`src/rtl/mul_controller.sv`:
```
// Control FSM for a sequential shift-add multiplier: sequences operand loads, WIDTH
// shift/add iterations, an optional sign fix-up and a one-cycle done pulse.
module mul_controller #(
  parameter int unsigned WIDTH = 32
) (
  input  logic                   clk,
  input  logic                   rst,
  input  logic                   start,
  input  logic                   data_valid,
  input  logic                   zero_op,
  input  logic                   sign_neg,
  input  logic                   q_lsb,
  output logic                   ldM,
  output logic                   ldQ,
  output logic                   clrA,
  output logic                   add_en,
  output logic                   shift,
  output logic                   comp_en,
  output logic                   busy,
  output logic                   done,
  output logic [$clog2(WIDTH):0] iter_cnt
);

  localparam int unsigned CntW = $clog2(WIDTH) + 1;

  typedef enum logic [2:0] {
    StIdle,
    StLoadM,
    StLoadQ,
    StCheck,
    StIter,
    StFix,
    StDone
  } state_e;

  state_e            state_q, state_d;
  logic [CntW-1:0]   cnt_q, cnt_d;
  logic              sign_q, sign_d;

  always_comb begin
    state_d = state_q;
    cnt_d   = cnt_q;
    sign_d  = sign_q;
    unique case (state_q)
      StIdle:  if (start) state_d = StLoadM;
      StLoadM: if (data_valid) state_d = StLoadQ;
      StLoadQ: if (data_valid) state_d = StCheck;
      StCheck: begin
        // Status flags are only trusted here, once both operands are loaded.
        sign_d  = sign_neg;
        cnt_d   = '0;
        state_d = zero_op ? StDone : StIter;
      end
      StIter: begin
        cnt_d = cnt_q + 1'b1;
        if (cnt_q == CntW'(WIDTH - 1)) state_d = sign_q ? StFix : StDone;
      end
      StFix:   state_d = StDone;
      StDone:  state_d = StIdle;
      default: state_d = StIdle;
    endcase
  end

  always_ff @(posedge clk or posedge rst) begin
    if (rst) begin
      state_q <= StIdle;
      cnt_q   <= '0;
      sign_q  <= 1'b0;
    end else begin
      state_q <= state_d;
      cnt_q   <= cnt_d;
      sign_q  <= sign_d;
    end
  end

  // Decoded from the state register so a reset clears every strobe immediately.
  always_comb begin
    ldM     = 1'b0;
    ldQ     = 1'b0;
    clrA    = 1'b0;
    add_en  = 1'b0;
    shift   = 1'b0;
    comp_en = 1'b0;
    done    = 1'b0;
    busy    = (state_q != StIdle);
    unique case (state_q)
      StLoadM: ldM = data_valid;
      StLoadQ: ldQ = data_valid;
      StCheck: clrA = 1'b1;
      StIter: begin
        shift  = 1'b1;
        add_en = q_lsb;
      end
      StFix:   comp_en = 1'b1;
      StDone:  done = 1'b1;
      default: ;
    endcase
  end

  assign iter_cnt = cnt_q;

endmodule

```
`config.mk`:
```
export PLATFORM = asap7
export DESIGN_NAME = mul_controller
export DESIGN_NICKNAME = d
export VERILOG_FILES = /design/src/rtl/mul_controller.sv
export SDC_FILE = /design/constraint.sdc
export NUM_CORES = 1
export LEC_CHECK = 0
export BUFFER_PORTS_ARGS = -buffer_cell BUFx2_ASAP7_75t_R
export CAP_MARGIN = 25
export CORE_ASPECT_RATIO = 1.2
export CORE_MARGIN = 0.5
export CORE_UTILIZATION = 50
export CORNER = WC
export DETAILED_ROUTE_END_ITERATION = 8
export PLACE_DENSITY = 0.77
export SYNTH_ARGS = -nofsm -noshare
export SYNTH_HDL_FRONTEND = slang
export SYNTH_SLANG_ARGS = --single-unit
```
`constraint.sdc`:
```
# times in ps, capacitances in fF
create_clock -name clk -period 500 [get_ports clk]
set_input_delay 75 -clock clk [delete_from_list [all_inputs] [get_ports clk]]
set_output_delay 75 -clock clk [all_outputs]
set_load 5 [all_outputs]
```
==> metrics, run 1 <==
run status=complete, no violations; reg2reg setup slack=133 ps; RD Place Congestion=0.490; Final #Nets=roughly 120; Synth top area share=0.366; maximum vdd drop=2.73 mV; chip width=between 5 and 6 µm; final hold vios=0; CP peak stage delay=around 130 ps; # H-tree levels=1; critical path type=flop to primary output; DR DRC count=0; Die ar.=slightly above 30 µm²; core area=19.9 µm²; Worst slew margin=0.572; CTS root buf=BUFx2; family with the most delay on the worst path=flip-flops; Fmax=between 2000 and 2500 MHz; switching power=between 50 and 60 µW; area delta synth->final=25.0%; drt pass-1 iters=3; crit path max fanout=11; post-synthesis register bit count=10; Clock Skew=approximately 3.7 ps; Synth cell types=30; Internal Pwr Total=about 67 µW; grt ovf=0; Slew Limit Fails=0; cts bufs inserted=3; hold_buf cts=0; final setup vio count=0; Starting Density=0.520; Port Buf Inserts=20; worst hold path type=primary input to async pin; sequential fraction of the synthesis area=0.366; cell taking the most area after synthesis=DFFASRHQNx1; crit path cell chain=AND2x4, NAND2x1, INVx2, BUFx2; DR WL/cell=between 1 and 1.5 µm; Mapped Area=between 10 and 15 µm²; Crit path required time=~430 ps; Resize count post-CTS=0; DRT antenna net count=0; Total Wirelength=187 µm; Fin Setup TNS=0 ps; diode count=0; Avg Vias per Cell=around 5.7; most common cell in the netlist=INVx1; post-CTS setup buffer count=0; vias in the first global route=slightly below 800; power share of the sequential group=0.247; CTS tree=done; top_reg_cell synth=DFFASRHQNx1; DP Wirelength=between 100 and 150 µm; pwr dens=~9500 nW/µm²; Clk pwr share=0.136; CP Buf/Inv Count=2; Worst-Margin Slew=approximately 140 ps; worst-skew pair later-pin latency=between 50 and 60 ps; top area cells in the synthesized netlist=DFFASRHQNx1 (37%), AND3x1 (8.4%), AO21x1 (6.8%); largest net degree at the start of global routing=16; layout filler cell count=around 120; Mapped Cells=around 80; via count=~840; area of the multi-input gates=just over 5 µm²; YS warnings=1; Post-synth ARST share=1.00; Row Count=18; CP max stage cell=DFFASRHQNx1; Max Cap Viol=0; reg2reg path depth=5; Hold Slack=42.7 ps; CP endpoint kind=primary output; Seq. cell area=roughly 3.8 µm²; combinational power share=0.617; end-of-flow core utilization=0.650; Tmin final=roughly 470 ps; Avg Cell Area, Syn=0.126 µm²; first-pass GRT wire length=about 330 µm; Power, Total=123 µW; Worst-path clk slew=~31 ps; Leak Pwr=138 nW; IO Count=21; cell count along the critical path=4; clk sinks=10; Critical Path Start Type=flop; Synth top cells by count=INVx1 (12), AND3x1 (10), DFFASRHQNx1 (10); final period utilization=0.942; clk buf depth=2; Crit path arrival time=between 300 and 400 ps; die height=5.99 µm; RSZ-0062 raised after global routing=no; Total GRT Usage=0.0862; Iter 0 DRT Violations=6; Switching Fraction=0.453; share of layout cells above drive strength 1=0.355
## per-stage QoR
stage	worst slack [ps]	instance area, µm²	std cells
global placement	107	12.6	142
CTS	29.7	13.0	146
global route	12.8	13.0	146
floorplan	136	10.8	91
finish	28.9	13.0	146
detailed placement	101	12.6	142
## sequential cells by signal (all words and copies together) (netlist names)
register,flops
iter_cnt,6
state_q,3
sign_q,1
## cells by family after synthesis
logic type / after synthesis / synth area share
flops: 10 / 0.366
simple gates: 27 / 0.245
buf+inv: 21 / 0.145
xor+xnor: 1 / 0.0155
other cells: 1 / 0.00422
compound gates: 22 / 0.225
## power by group through the flow
stage | clock network (mW) | logic [mW] | registers (mW)
2_1_floorplan | 0 | 0.0739 | 0.0290
3_3_place_gp | 0 | 0.0755 | 0.0306
3_5_place_dp | 0 | 0.0755 | 0.0307
4_1_cts | 0.0167 | 0.0758 | 0.0303
5_1_grt | 0.0176 | 0.0791 | 0.0310
6_report | 0.0167 | 0.0756 | 0.0303
## final timing paths
path                                              start                      end
worst min-delay path                                rst   state_q[2]$_DFFE_PP0P_
worst max-delay path             state_q[0]$_DFFE_PP0P_                    shift
min in group clk                               sign_neg       sign_q$_DFFE_PP0P_
worst max register to register   state_q[0]$_DFFE_PP0P_   state_q[1]$_DFFE_PP0P_
max in group asynchronous                           rst  iter_cnt[2]$_DFFE_PP0P_
worst min register to register  iter_cnt[5]$_DFFE_PP0P_  iter_cnt[5]$_DFFE_PP0P_
## layout by cell type (no fill, tap or decap)
| cell | n |
|---|---|
| AO21x1 | 8 |
| OAI21x1 | 3 |
| AND4x2 | 1 |
| BUFx8 | 1 |
| AO22x1 | 1 |
| OR5x1 | 1 |
| NOR2x1 | 1 |
| BUFx2 | 25 |
| INVx2 | 1 |
| AOI21x1 | 1 |
| OR4x1 | 3 |
| TIEHIx1 | 10 |
| AND2x4 | 1 |
| AND2x2 | 1 |
| XOR2x2 | 1 |
| INVx3 | 1 |
| AOI22x1 | 1 |
| AO32x1 | 2 |
| OR3x1 | 4 |
| NAND2x1 | 3 |
| OR2x2 | 1 |
| AND4x1 | 1 |
| OA211x2 | 3 |
| INVx1 | 12 |
| OA21x2 | 3 |
| DFFASRHQNx1 | 10 |
| AND3x1 | 10 |
## layout make-up
type,instances,area share
sequential,10,0.292
tap,36,0.0810
inverter,14,0.0506
multi-input combinational,50,0.388
clock buffer,4,0.0304
tie,10,0.0337
timing repair buffer,22,0.124
## per-layer routing
layer	up-vias	GRT usage	routed length, µm	part of all wire
M7	-	0	0	0
M6	0	0	0	0
M5	0	0.0511	8	0.043
M4	12	0.0314	24	0.13
M3	63	0.152	85	0.45
M2	434	0.196	68	0.36
M1	327	-	-	-
Power figures use the tool's default switching activity.
==> run 2: changes to the inputs <==
Settings changed: CORE_MARGIN 0.5 to unset, CORE_UTILIZATION 50 to 30, PLACE_DENSITY 0.77 to unset.
==> run 2 against run 1 <==
Effect of this change: hold slack improved by 2.4 ps; critical path depth did not move; global-route usage fell by 4.3 points; largest cell class unchanged; first-iteration DRC count rose to 4.3 times the previous value; via count fell by 3.2%; cell count rose by 5.5%; critical path type unchanged.
==> metrics, run 2 (synthesis gave the netlist of run 1 again) <==
crit path max fanout=11; die height=approximately 8.4 µm; Total GRT Usage=0.0432; run status=complete, no violations; cts bufs inserted=3; R2R Path Start=state_q[1]$_DFFE_PP0P_; Iter 0 DRT Violations=26; maximum vdd drop=3.75 mV; Final #Nets=approximately 120; Worst slew margin=0.596; diode count=0; Port Buf Inserts=20; # H-tree levels=1; Clock Skew=around 4.0 ps; area delta synth->final=25.5%; grt ovf=0; share of layout cells above drive strength 1=0.343; clk buf depth=2; DR DRC count=0; combinational power share=0.636; Final Cell Area=13.0 µm²; Internal Pwr Total=61.1 µW; Die ar.=slightly above 60 µm²; most common cell after layout, fill and taps aside=BUFx2; post-CTS setup buffer count=0; Slew Limit Fails=0; clk sinks=10; chip width=7.37 µm; core area=roughly 33 µm²; Tmin final=around 470 ps; final period utilization=0.936; Hold Slack=around 45 ps; Crit path arrival time=just under 400 ps; via count=about 810; RSZ-0062 raised after global routing=no; Leak Pwr=roughly 130 nW; CTS tree=done; switching power=about 55 µW; Post-Place Cell Area=between 10 and 15 µm²; worst-skew pair later-pin latency=about 57 ps; Starting Density=0.315; DRT antenna net count=0; CTS root buf=BUFx2; largest net degree at the start of global routing=16; Row Count=23; CP endpoint kind=primary output; most frequent cells in the layout=BUFx2 (24), INVx1 (12), AND3x1 (10), DFFASRHQNx1 (10), TIEHIx1 (10); Clk pwr share=0.089; DP Wirelength=about 160 µm; Worst-path clk slew=27 ps; RD Place Congestion=0.458; Avg Vias per Cell=between 5 and 6; final setup vio count=0; Fin Setup TNS=0 ps; DR WL/cell=approximately 1.3 µm; Worst Setup SP=state_q[1]$_DFFE_PP0P_; critical path type=flop to primary output; worst hold path type=primary input to async pin; pwr dens=~9000 nW/µm²; Crit path required time=~430 ps; layout filler cell count=189; drt pass-1 iters=3; Total Wirelength=between 150 and 200 µm; first-pass GRT wire length=between 300 and 400 µm; Critical Path Start Type=flop; Fmax=roughly 2100 MHz; Worst-Margin Slew=approximately 130 ps; final hold vios=0; power share of the sequential group=0.275; max reg flops=6; IO Count=21; Switching Fraction=0.473; hold_buf cts=0; Resize count post-CTS=0; Max Cap Viol=0; vias in the first global route=729
run 2: cell types whose count changed in the layout (fill, tap and decap cells not counted):
cell / before / now
BUFx2: 25 / 24
BUFx8: 1 / 0
run 2: routing by layer:
layer | routed length, µm | global-route usage | vias up
M1 | - | - | 324
M2 | 72 | 0.0931 | 424
M3 | 96 | 0.0757 | 44
M4 | 15 | 0.0126 | 17
M5 | 15 | 0.0328 | 0
M6 | 0 | 0 | 0
M7 | 0 | 0 | -
run 2: power by group through the flow:
stage / sequential, mW / combinational [mW] / clock, mW
6_report: 0.0319 / 0.0738 / 0.0104
2_1_floorplan: 0.0290 / 0.0739 / 0
5_1_grt: 0.0325 / 0.0769 / 0.0114
3_5_place_dp: 0.0323 / 0.0737 / 0
4_1_cts: 0.0319 / 0.0739 / 0.0109
3_3_place_gp: 0.0321 / 0.0738 / 0
run 2: through the flow:
step | setup slack, ps | utilization | std cells | power, mW
finish | 31.9 | 0.396 | 154 | 0.116
floorplan | 136 | - | 91 | 0.103
CTS | 30.6 | 0.396 | 154 | 0.117
global placement | 102 | 0.389 | 151 | 0.106
detailed placement | 97.5 | 0.389 | 151 | 0.106
global route | 16.4 | 0.396 | 154 | 0.121
run 2: layout make-up:
class	count	area (µm²)	area share
Multi-Input combinational cell	50	5.03	0.387
Sequential cell	10	3.79	0.291
Timing Repair Buffer	21	1.53	0.118
Tap cell	46	1.34	0.103
Inverter	14	0.656	0.0504
Tie cell	10	0.437	0.0336
Clock buffer	3	0.219	0.0168
run 2: critical path, stage by stage (launching register included):
cell	delay [ps]
DFFASRHQNx1	135
AND2x4	60
NAND2x1	60
INVx2	31
BUFx2	49
run 2: worst paths after layout:
check | to | slack, ps | depth (start not counted)
worst max-delay path | shift | 32 | 4
worst min-delay path | iter_cnt[4]$_DFFE_PP0P_ | 45 | 2
worst max register to register | state_q[1]$_DFFE_PP0P_ | 126 | 5
worst min register to register | iter_cnt[5]$_DFFE_PP0P_ | 83 | 1
max in group asynchronous | iter_cnt[5]$_DFFE_PP0P_ | 423 | 2
min in group clk | sign_q$_DFFE_PP0P_ | 53 | 2
==> run 3: changes to the inputs <==
Clock period 500 ps to 590 ps, I/O delays scaled along.
==> run 3 against run 2 <==
Effect of this change: utilization down 0.22 points; clock-buffer cell count unchanged; cell count down 0.65%; final area down 0.56%; first-iteration DRC count up 12%; setup slack better by 50 ps; via count up 1.5%; sequential power down 12%; largest power group unchanged.
==> metrics, run 3 (synthesis gave the netlist of run 1 again) <==
grt ovf=0; Leak Pwr=between 100 and 150 nW; Worst Setup SP=state_q[2]$_DFFE_PP0P_; reg2reg setup slack=just over 200 ps; post-CTS setup buffer count=0; clk buf depth=2; CP max stage cell=DFFASRHQNx1; Worst slew margin=0.567; Power, Total=~100 µW; R2R Path Start=state_q[2]$_DFFE_PP0P_; maximum vdd drop=3.44 mV; IO Count=21; run status=complete, no violations; Seq. cell area=around 3.8 µm²; Crit path required time=roughly 500 ps; DP Wirelength=approximately 160 µm; first-pass GRT wire length=around 340 µm; layout filler cell count=around 200; Worst-Margin Slew=approximately 140 ps; Fmax=~2000 MHz; Final #Nets=between 100 and 150; Critical Path Start Type=flop; hold_buf cts=0; cts bufs inserted=3; largest net degree at the start of global routing=16; Port Buf Inserts=20; RR Endpoint=state_q[1]$_DFFE_PP0P_; Max Cap Viol=0; critical path type=flop to primary output; Critical Path End=clrA; RSZ-0062 raised after global routing=no; max reg flops=6; final setup vio count=0; drt pass-1 iters=4; Slew Limit Fails=0; core area=between 30 and 40 µm²; via count=slightly above 800; area of the multi-input gates=between 5 and 6 µm²; clk sinks=10; most frequent cells in the layout=BUFx2 (23), INVx1 (12), AND3x1 (10), DFFASRHQNx1 (10), TIEHIx1 (10); diode count=0; Post-Place Cell Area=roughly 13 µm²; RD Place Congestion=roughly 0.46; DR WL/cell=approximately 1.4 µm; CTS tree=done; Tmin final=around 510 ps; Clock Skew=approximately 4.4 ps; reg2reg path depth=5; share of layout cells above drive strength 1=0.336; DR DRC count=0; area delta synth->final=24.8%; most common cell after layout, fill and taps aside=BUFx2; Worst-path clk slew=~30 ps; cell count along the critical path=4; chip width=~7.4 µm; Row Count=23; crit path max fanout=15; final hold vios=0; vias in the first global route=around 760; pwr dens=roughly 7600 nW/µm²; Starting Density=0.315; final period utilization=0.862; Die ar.=just over 60 µm²; CP Buf/Inv Count=3; Crit path arrival time=between 400 and 500 ps; Total GRT Usage=0.0442; Total Wirelength=around 210 µm; CP endpoint kind=primary output; Resize count post-CTS=0; Final Cell Area=between 10 and 15 µm²; Iter 0 DRT Violations=29; worst hold path type=primary input to async pin; family with the most delay on the worst path=flip-flops; CTS root buf=BUFx2; worst-skew pair later-pin latency=between 50 and 60 ps; crit path cell chain=INVx3, OR3x1, INVx1, BUFx2; CP peak stage delay=136 ps; DRT antenna net count=0; # H-tree levels=1; die height=around 8.4 µm; Fin Setup TNS=0 ps; Avg Vias per Cell=between 5 and 6
-- run 3: power breakdown --
part,total [mW],switching (mW),internal [mW]
sequential,0.0282,0.00847,0.0197
combinational,0.0605,0.0329,0.0275
clock,0.00924,0.00517,0.00407
total,0.0980,0.0465,0.0513
-- run 3: worst reg2reg max path: stages (launching register included) --
cell	delay, ps
DFFASRHQNx1	136
INVx3	54
NAND2x1	79
INVx2	34
AOI22x1	27
AO21x1	31
-- run 3: per-stage QoR --
stage	cells	worst slack, ps	util	hold slack (ps)
2_1_floorplan	91	226	-	79.1
3_5_place_dp	150	152	0.387	82.8
4_1_cts	153	80.9	0.394	60.1
6_report	153	81.6	0.394	59.0
5_1_grt	153	63.3	0.394	59.1
3_3_place_gp	150	158	0.387	81.1
-- run 3: how the worst min path moves through the flow --
stage | startpoint | endpoint | slack [ps] | cells after the start
2_1_floorplan | iter_cnt[5]$_DFFE_PP0P_ | iter_cnt[5]$_DFFE_PP0P_ | 79 | 1
3_3_place_gp | iter_cnt[5]$_DFFE_PP0P_ | iter_cnt[5]$_DFFE_PP0P_ | 81 | 1
3_5_place_dp | iter_cnt[5]$_DFFE_PP0P_ | iter_cnt[5]$_DFFE_PP0P_ | 83 | 1
4_1_cts | rst | state_q[2]$_DFFE_PP0P_ | 60 | 2
5_1_grt | sign_neg | sign_q$_DFFE_PP0P_ | 59 | 2
6_report | rst | sign_q$_DFFE_PP0P_ | 59 | 2
-- run 3: layout make-up --
class,count,area share
timing repair buffer,20,0.113
inverter,14,0.0507
tap,46,0.104
multi-input combinational,50,0.389
clock buffer,3,0.0169
tie,10,0.0338
sequential,10,0.293
-- run 3: routing by layer --
layer,global-route usage,vias to the layer above,routed length (µm),part of all wire
M5,0.0334,0,15,0.072
M6,0,0,0,0
M7,0,-,0,0
M1,-,322,-,-
M4,0.0105,18,13,0.063
M3,0.0814,39,105,0.50
M2,0.0925,442,73,0.35
